--- config.mk ---
export PLATFORM = ihp-sg13g2
export DESIGN_NAME = hazard_unit_pipe
export DESIGN_NICKNAME = d
export VERILOG_FILES = /design/src/rtl/hazard_unit_pipe.sv
export SDC_FILE = /design/constraint.sdc
export NUM_CORES = 1
export LEC_CHECK = 0
export ABC_AREA = 1
export BUFFER_PORTS_ARGS = -buffer_cell sg13g2_buf_1
export CORE_MARGIN = 25
export CORE_UTILIZATION = 50
export DETAILED_ROUTE_END_ITERATION = 8
export GPL_TIMING_DRIVEN = 0
export PLACE_DENSITY = 0.73
export SLEW_MARGIN = 20
export SYNTH_ARGS = -nofsm -noshare
export SYNTH_HDL_FRONTEND = slang
export SYNTH_SLANG_ARGS = --single-unit
export TNS_END_PERCENT = 50
--- constraint.sdc ---
create_clock -name clk -period 1 [get_ports clk]
set_input_delay 0.1 -clock clk [delete_from_list [all_inputs] [get_ports clk]]
set_output_delay 0.1 -clock clk [all_outputs]
set_load 0.02 [all_outputs]
--- src/rtl/hazard_unit_pipe.sv ---
// hazard_unit_pipe: stall/flush/forwarding control for a 5-stage pipeline with a
// memory-wait supervisor that latches a timeout error.
module hazard_unit_pipe #(
  parameter int REG_W    = 4,
  parameter int PC_REG   = 15,
  parameter int WAIT_MAX = 15,
  parameter int CNT_W    = 4
) (
  input  logic             clk,
  input  logic             rst,
  input  logic [REG_W-1:0] ra1_d,
  input  logic [REG_W-1:0] ra2_d,
  input  logic [REG_W-1:0] ra3_d,
  input  logic [REG_W-1:0] wa_d,
  input  logic             reg_write_d,
  input  logic             mem_read_d,
  input  logic             branch_taken_e,
  input  logic             mem_ready_m,
  output logic             stall_f,
  output logic             stall_d,
  output logic             stall_e,
  output logic             stall_m,
  output logic             flush_d,
  output logic             flush_e,
  output logic             flush_w,
  output logic [1:0]       fwd_a_e,
  output logic [1:0]       fwd_b_e,
  output logic [1:0]       fwd_c_e,
  output logic [2:0]       fwd_w_d,
  output logic             timeout_err
);
  typedef enum logic [1:0] {RUN, MEM_WAIT, ERR} state_t;
  state_t state, state_nx;
  logic [CNT_W-1:0] cnt, cnt_nx, cnt_inc;
  logic [REG_W-1:0] ra1_e, ra2_e, ra3_e, wa_e, wa_m, wa_w;
  logic rw_e, mr_e, rw_m, mr_m, rw_w;
  logic hold, lu;

  function automatic logic match(input logic [REG_W-1:0] x, input logic [REG_W-1:0] y);
    return (x == y) && (x != REG_W'(PC_REG));
  endfunction

  function automatic logic [1:0] fwd_sel(input logic [REG_W-1:0] ra, input logic [REG_W-1:0] wm,
                                         input logic rm, input logic lm,
                                         input logic [REG_W-1:0] ww, input logic rww);
    return (rm && !lm && match(wm, ra)) ? 2'b10 : (rww && match(ww, ra)) ? 2'b01 : 2'b00;
  endfunction

  assign hold = (state == ERR) || !mem_ready_m;
  assign lu   = mr_e && rw_e && (match(wa_e, ra1_d) || match(wa_e, ra2_d) || match(wa_e, ra3_d));

  // Outputs are gated by reset so the pipeline sees bubbles, not stalls, while held in reset
  assign stall_f = rst && (hold || (!branch_taken_e && lu));
  assign stall_d = stall_f;
  assign stall_e = rst && hold;
  assign stall_m = rst && hold;
  assign flush_d = !rst || (!hold && branch_taken_e);
  assign flush_e = !rst || (!hold && (branch_taken_e || lu));
  assign flush_w = !rst || hold;
  assign timeout_err = state == ERR;

  assign fwd_a_e = fwd_sel(ra1_e, wa_m, rw_m, mr_m, wa_w, rw_w);
  assign fwd_b_e = fwd_sel(ra2_e, wa_m, rw_m, mr_m, wa_w, rw_w);
  assign fwd_c_e = fwd_sel(ra3_e, wa_m, rw_m, mr_m, wa_w, rw_w);
  assign fwd_w_d = {rw_w && match(wa_w, ra3_d), rw_w && match(wa_w, ra2_d), rw_w && match(wa_w, ra1_d)};

  assign cnt_inc = cnt + 1'b1;

  always_comb begin
    state_nx = state;
    cnt_nx   = cnt;
    unique case (state)
      RUN:      state_nx = mem_ready_m ? RUN : MEM_WAIT;
      MEM_WAIT: begin
        state_nx = mem_ready_m ? RUN : (cnt_inc == CNT_W'(WAIT_MAX)) ? ERR : MEM_WAIT;
        cnt_nx   = mem_ready_m ? '0 : cnt_inc;
      end
      default:  state_nx = ERR;
    endcase
  end

  always_ff @(posedge clk or negedge rst) begin
    if (!rst) begin
      state <= RUN;
      cnt   <= '0;
      {ra1_e, ra2_e, ra3_e, wa_e, rw_e, mr_e} <= '0;
      {wa_m, rw_m, mr_m} <= '0;
      {wa_w, rw_w} <= '0;
    end else begin
      state <= state_nx;
      cnt   <= cnt_nx;
      {wa_w, rw_w} <= flush_w ? '0 : {wa_m, rw_m};
      if (!stall_m) {wa_m, rw_m, mr_m} <= {wa_e, rw_e, mr_e};
      if (!stall_e)
        {ra1_e, ra2_e, ra3_e, wa_e, rw_e, mr_e} <= flush_e ? '0 :
          {ra1_d, ra2_d, ra3_d, wa_d, reg_write_d, mem_read_d};
    end
  end
endmodule

==> run_results.csv, run 1 <==
group,metric,value,unit
run_status,status,"finished with violations",
run_status,violations,"setup timing",
grt,grt_first_pass_wirelength,15200,um
logic_synthesis,yosys.area.top_type_share,0.449,
place,port_buffers,38,
cts,numCtsBuffers,9,
place,dp_hpwl,6420,um
cts,clock-root-buffer,"buf_4",
setup_path,critPathLaunchType,"register",
die,die_h,137,um
cts,clock_latency,0.23,ns
setup_path,worst-setup-path-type,"register to primary output",
cells_and_area,layout-drive-gt1-share,0.272,
route,post_drt_wl_per_cell,30.0,um
die,io_pins,39,
cells_and_area,final_nets,365,
sta,layout_min_cycle_time,1.39,ns
setup_path,critPathMostFrequentCell,"buf_8",
logic_synthesis,synth_nets,270,
grt,grt_pass1_vias,2152,
sta,drv_slew,0,
cts,hold_buffers,0,
cells_and_area,fin_cells,346,
die,tap_cells,0,
grt,antenna_found_initial,0,
sta,fin_ws,-0.388,ns
die,dieWidth,137,um
flow_run,cap_viol_max_count,0,
pwr,power_density,595,nW/um2
grt,grt_use_total,0.0737,
sta,hold_viol,0,
route,num_vias,2141,
min_path,hp-class,"primary input to register",
route,drc,0,
sta,skew,0.00921,ns
pwr,power.switching,0.000636,W
cells_and_area,area_growth,38.1,%
pwr,combPwrFrac,0.133,
cts,cts_tree,"built",
die,coreArea,7220,um2
logic_synthesis,synth.area.top_cells,"dfrbpq_1 (45%), nand2_1 (10%), xor2_1 (9.5%), xnor2_1 (8.4%), nand4_1 (6.6%)",
route,metal3_length,4220,um
logic_synthesis,ys.flop_type,"dfrbpq_1",
route,vias_per_cell,6.19,
setup_path,cp_slowest_cell,"dfrbpq_2",
setup_path,critical_path.cell_chain,"xor2_1 > nor2_1 > nand2_1 > nand3_1 > nand2_2 > buf_8 > buf_16 > a21oi_2 > buf_2 > buf_8",
setup_path,cpLargestDelayFamily,"simple AND/OR/NAND/NOR gates",
cts,clock-sinks,35,
logic_synthesis,synth.most_common_cell,"nand2_1",
route,drtPass1Iterations,4,
die,start_util,0.528,
pwr,seqPwrFrac,0.637,
logic_synthesis,syn_area_per_cell,15.4,um2
sta,setup_tns,-7.47,ns
logic_synthesis,synth_top_area_cell,"dfrbpq_1",
cts,path_clk_slew,0.05,ns
cells_and_area,antenna_cells,0,
pwr,clkPwrFrac,0.230,
grt,gr-total-overflow,0,
setup_path,worstPathArrival,1.29,ns
pwr,p_leak,167,nW
setup_path,crit_buf_inv,4,
setup_path,cp_max_fo,4,
sta,timing.final.crit_share,1.39,
die,die-area,18900,um2
sta,tightest_slew,0.243,ns
pwr,internal_power,0.00250,W
setup_path,worst_setup_path_end_kind,"primary output",
place,placed_cells,301,
logic_synthesis,ys_seq_area_frac,0.449,
logic_synthesis,ys_ff_latch,35,
pwr,vdd_drop_max,8.43,mV
logic_synthesis,synth_common_cells,"nand2_1 (54), dfrbpq_1 (35), xor2_1 (25), nand4_1 (23), xnor2_1 (22)",
sta,drv_fanout,0,
route,wl_metal2,5100,um
route,ant_nets,0,
cts,cts_buffer_depth,2,
setup_path,critPathMaxStageDelay,0.23,ns
logic_synthesis,synth_cell_type_count,21,
logic_synthesis,syn_area,3820,um2
sta,max_slew_margin,0.903,
die,rows,22,
route,drtIter0Drc,341,
grt,grt_start_max_net_pins,9,
sta,grt_setup_unrepaired,"true",
sta,hold_ws,0.0277,ns
setup_path,crit_required,0.90,ns
logic_synthesis,synthCells,248,
sta,setup_violations,35,
sta,maxClockFrequency,721,MHz
place,gp_congestion,0.487,
route,wl_metal4,1040,um
logic_synthesis,yosysWarnings,1,
pwr,p_sw_frac,0.203,
cts,h-tree-depth,3,
route,routed_wirelength,10400,um
## what timing repair did
| action | in CTS | in global routing |
|---|---|---|
| setup endpoints to repair | 38 | 37 |
| resized for setup | 82 | 22 |
| endpoints found under the hold margin | 0 | 0 |
| setup buffers | 30 | 4 |
| pin swaps | 18 | 10 |
## routing by layer
layer / GRT usage / up-vias / share of wire
Metal5: 0 / - / 0
Metal4: 0.00682 / 0 / 0.10
Metal3: 0.108 / 132 / 0.41
Metal2: 0.190 / 974 / 0.49
Metal1: - / 1035 / -
## sequential cells by signal (all words and copies together) (netlist names), 2 cells and up
| register | count |
|---|---|
| state | 2 |
| wa_m | 4 |
| wa_w | 4 |
| ra3_e | 4 |
| ra1_e | 4 |
| cnt | 4 |
| wa_e | 4 |
| ra2_e | 4 |
## cell type report
type,count,area (um2)
inverter,16,105
sequential,35,1730
buffer,14,270
clock buffer,9,131
multi-input combinational,182,1970
clock inverter,5,27.2
fill,309,1950
timing repair buffer,85,1030
## worst paths after layout
check	cells after the start	slack, ns	to	from
worst max-delay path	10	-0.39	stall_f	wa_e[3]$_DFFE_PN0N_
worst min-delay path	3	0.03	wa_e[3]$_DFFE_PN0N_	wa_d[3]
worst max register to register	12	-0.37	ra3_e[2]$_DFFE_PN0N_	wa_e[3]$_DFFE_PN0N_
worst min register to register	2	0.31	mr_m$_DFFE_PN0N_	mr_e$_DFFE_PN0N_
max in group asynchronous	3	0.43	ra1_e[1]$_DFFE_PN0N_	rst
min in group asynchronous	2	0.21	wa_e[3]$_DFFE_PN0N_	rst
## worst min-delay path, cell delays in order
cell and delay (ns):
buf_1 0.05, nand4_1 0.04, nand2_1 0.04
## layout by cell type, fill, tap and decap left out, types with 6 or more instances in the layout
| master | n |
|---|---|
| nand2_1 | 50 |
| buf_1 | 47 |
| xor2_1 | 25 |
| buf_2 | 24 |
| dfrbpq_1 | 24 |
| nand4_1 | 23 |
| xnor2_1 | 22 |
| inv_1 | 19 |
| nor2_1 | 17 |
| buf_8 | 17 |
| buf_4 | 14 |
| dfrbpq_2 | 11 |
| o21ai_1 | 9 |
| nor4_2 | 8 |
| nand3_1 | 7 |
| nand2_2 | 6 |
| buf_16 | 6 |
## kinds of logic (layout without fill, tap and decap cells)
family                 Yosys count  in the layout  synth area share
AO/OA/AOI/OAI                   15             15            0.0356
flip-flops                      35             35             0.449
AND/OR/NAND/NOR                120            120             0.268
XOR/XNOR                        47             47             0.179
buffers and inverters           31            129            0.0689
## stage by stage
step	cell area (um2)	util	total power [W]	worst slack (ns)
6_report	5270	0.730	0.00314	-0.388
5_1_grt	5270	0.730	0.00324	-0.485
3_3_place_gp	4110	0.569	0.00228	-0.737
3_5_place_dp	4220	0.584	0.00230	-0.457
4_1_cts	5120	0.708	0.00309	-0.312
2_1_floorplan	3830	-	0.00218	-0.0619
## power groups by stage
| stage | registers, W | logic, W | clock network (W) |
|---|---|---|---|
| 4_1_cts | 0.00200 | 0.000374 | 0.000723 |
| 3_5_place_dp | 0.00202 | 0.000278 | 0 |
| 2_1_floorplan | 0.00200 | 0.000173 | 0 |
| 3_3_place_gp | 0.00202 | 0.000259 | 0 |
| 6_report | 0.00200 | 0.000418 | 0.000721 |
| 5_1_grt | 0.00200 | 0.000450 | 0.000792 |
Power figures use the tool's default switching activity.
==> inputs of run 2 (changes only) <==
--- a/config.mk
+++ b/config.mk
@@ -6,12 +6,13 @@
 export NUM_CORES = 1
 export LEC_CHECK = 0
 export ABC_AREA = 1
-export BUFFER_PORTS_ARGS = -buffer_cell sg13g2_buf_1
 export CORE_MARGIN = 25
 export CORE_UTILIZATION = 50
 export DETAILED_ROUTE_END_ITERATION = 8
+export DONT_BUFFER_PORTS = 1
 export GPL_TIMING_DRIVEN = 0
-export PLACE_DENSITY = 0.73
+export PLACE_DENSITY = 0.67
+export SETUP_SLACK_MARGIN = 0.5
 export SLEW_MARGIN = 20
 export SYNTH_ARGS = -nofsm -noshare
 export SYNTH_HDL_FRONTEND = slang
==> constraint.sdc (replaced) <==
create_clock -name clk -period 1 [get_ports clk]
set_input_delay 0.1 -clock clk [delete_from_list [all_inputs] [get_ports clk]]
set_output_delay 0.1 -clock clk [all_outputs]
set_load 0.01 [all_outputs]
==> run_results.csv, run 2 (same netlist as run 1, synthesis figures left out) <==
group,metric,value,unit
run_status,status,"finished with violations",
run_status,violations,"hold timing, setup timing",
die,dieWidth,137,um
sta,hold_ws,-0.0288,ns
die,io_pins,39,
setup_path,critPathLaunchType,"register",
die,die-area,18900,um2
die,rows,22,
cells_and_area,final_cell_mix,"nand2_1 (48), xor2_1 (25), dfrbpq_1 (24)",
cts,cts_buffer_depth,2,
place,dp_hpwl,6020,um
place,dpl_cell_area,4010,um2
route,routed_wirelength,9180,um
cts,numCtsBuffers,9,
sta,fin_ws,-0.385,ns
setup_path,cp_max_fo,5,
route,drc,0,
sta,drv_fanout,0,
cells_and_area,fill_cells,297,
sta,maxClockFrequency,722,MHz
cts,clock_latency,0.23,ns
route,vias_per_cell,6.28,
setup_path,startpoint,"wa_e[1]$_DFFE_PN0N_",
min_path,hp-class,"primary input to async pin",
route,drtPass1Iterations,5,
die,die_h,137,um
grt,antenna_found_initial,0,
cells_and_area,layout-drive-gt1-share,0.282,
cells_and_area,final_nets,329,
sta,skew,0.00977,ns
place,gp_congestion,0.481,
grt,grt_start_max_net_pins,39,
cts,clock-root-buffer,"buf_4",
grt,grt_first_pass_wirelength,13300,um
pwr,vdd_drop_max,5.97,mV
die,start_util,0.528,
grt,gr-total-overflow,0,
cells_and_area,final_common_cell,"nand2_1",
grt,grt_pass1_vias,1954,
route,drtIter0Drc,143,
flow_run,cap_viol_max_count,0,
cells_and_area,multiInputGateArea,2010,um2
cells_and_area,antenna_cells,0,
pwr,p_leak,178,nW
cells_and_area,area_growth,34.5,%
cells_and_area,stdcell_area,5130,um2
sta,setup_violations,27,
route,ant_nets,0,
pwr,power_density,597,nW/um2
sta,grt_setup_unrepaired,"true",
sta,max_slew_margin,0.913,
sta,tightest_slew,0.219,ns
sta,layout_min_cycle_time,1.39,ns
setup_path,r2r_start,"wa_e[1]$_DFFE_PN0N_",
setup_path,worst_setup_path_end_kind,"primary output",
place,port_buffers,0,
setup_path,worstPathArrival,1.29,ns
sta,hold_viol,44,
cts,clock-sinks,35,
grt,grt_use_total,0.0640,
cts,path_clk_slew,0.05,ns
cts,cts_tree,"built",
sta,timing.final.crit_share,1.39,
sta,drv_slew,0,
die,coreArea,7220,um2
cells_and_area,regArea,1730,um2
route,num_vias,1959,
setup_path,worst-setup-path-type,"register to primary output",
die,tap_cells,0,
setup_path,crit_required,0.90,ns
cts,h-tree-depth,3,
route,post_drt_wl_per_cell,29.4,um
## run 2: repair_timing
| action | in CTS | in global routing |
|---|---|---|
| gates cloned | 0 | 0 |
| hold endpoints to repair | 34 | 27 |
| hold buffers | 6 | 1 |
| setup buffers | 26 | 6 |
| pin swaps | 29 | 23 |
| setup endpoints to repair | 52 | 52 |
| resized for setup | 52 | 27 |
## run 2: final timing paths
kind	endpoint	slack, ns	depth (start not counted)
max in group asynchronous	wa_w[0]$_DFF_PN0_	0.99	0
worst max register to register	ra2_e[0]$_DFFE_PN0N_	-0.35	11
worst max-delay path	stall_f	-0.39	9
worst min register to register	rw_m$_DFFE_PN0N_	0.30	2
min in group clk	wa_e[2]$_DFFE_PN0N_	-0.01	2
worst min-delay path	rw_e$_DFFE_PN0N_	-0.03	0
## run 2: routing by layer
metal / global-route usage / vias up / wire, um
Metal1: - / 972 / -
Metal3: 0.0971 / 81 / 3850
Metal2: 0.167 / 906 / 4870
Metal4: 0 / 0 / 458
Metal5: 0 / - / 0
## run 2: cell type report
class	count	area share
Buffer	15	0.0657
Clock buffer	11	0.0283
Clock inverter	5	0.00530
Inverter	16	0.0208
Multi-Input combinational cell	182	0.392
Sequential cell	35	0.338
Timing Repair Buffer	48	0.151
## run 2: metrics by stage
stage                      util  total power, W  setup slack [ns]  cells  setup TNS, ns
after floorplan               -         0.00219            0.0924    248              0
after global placement    0.545         0.00223           -0.0336    248        -0.0588
after detailed placement  0.554         0.00224            -0.203    257          -3.04
after CTS                 0.671         0.00302            -0.294    305          -2.84
after global routing      0.711         0.00317            -0.463    312          -7.85
final                     0.711         0.00306            -0.385    312          -5.61
## run 2: critical path: stages (launching register included)
cell and delay (ns):
dfrbpq_2 0.23, xor2_1 0.12, nor2_1 0.12, nand2_1 0.08, nand3_1 0.06, nand2_2 0.07, buf_8 0.09, buf_16 0.07
a21oi_2 0.10, buf_2 0.12
## run 2: report_power, final
group,switching (W),internal [W]
Combinational,0.000152,0.000184
Clock,0.000363,0.000367
Sequential,0.0000440,0.00195
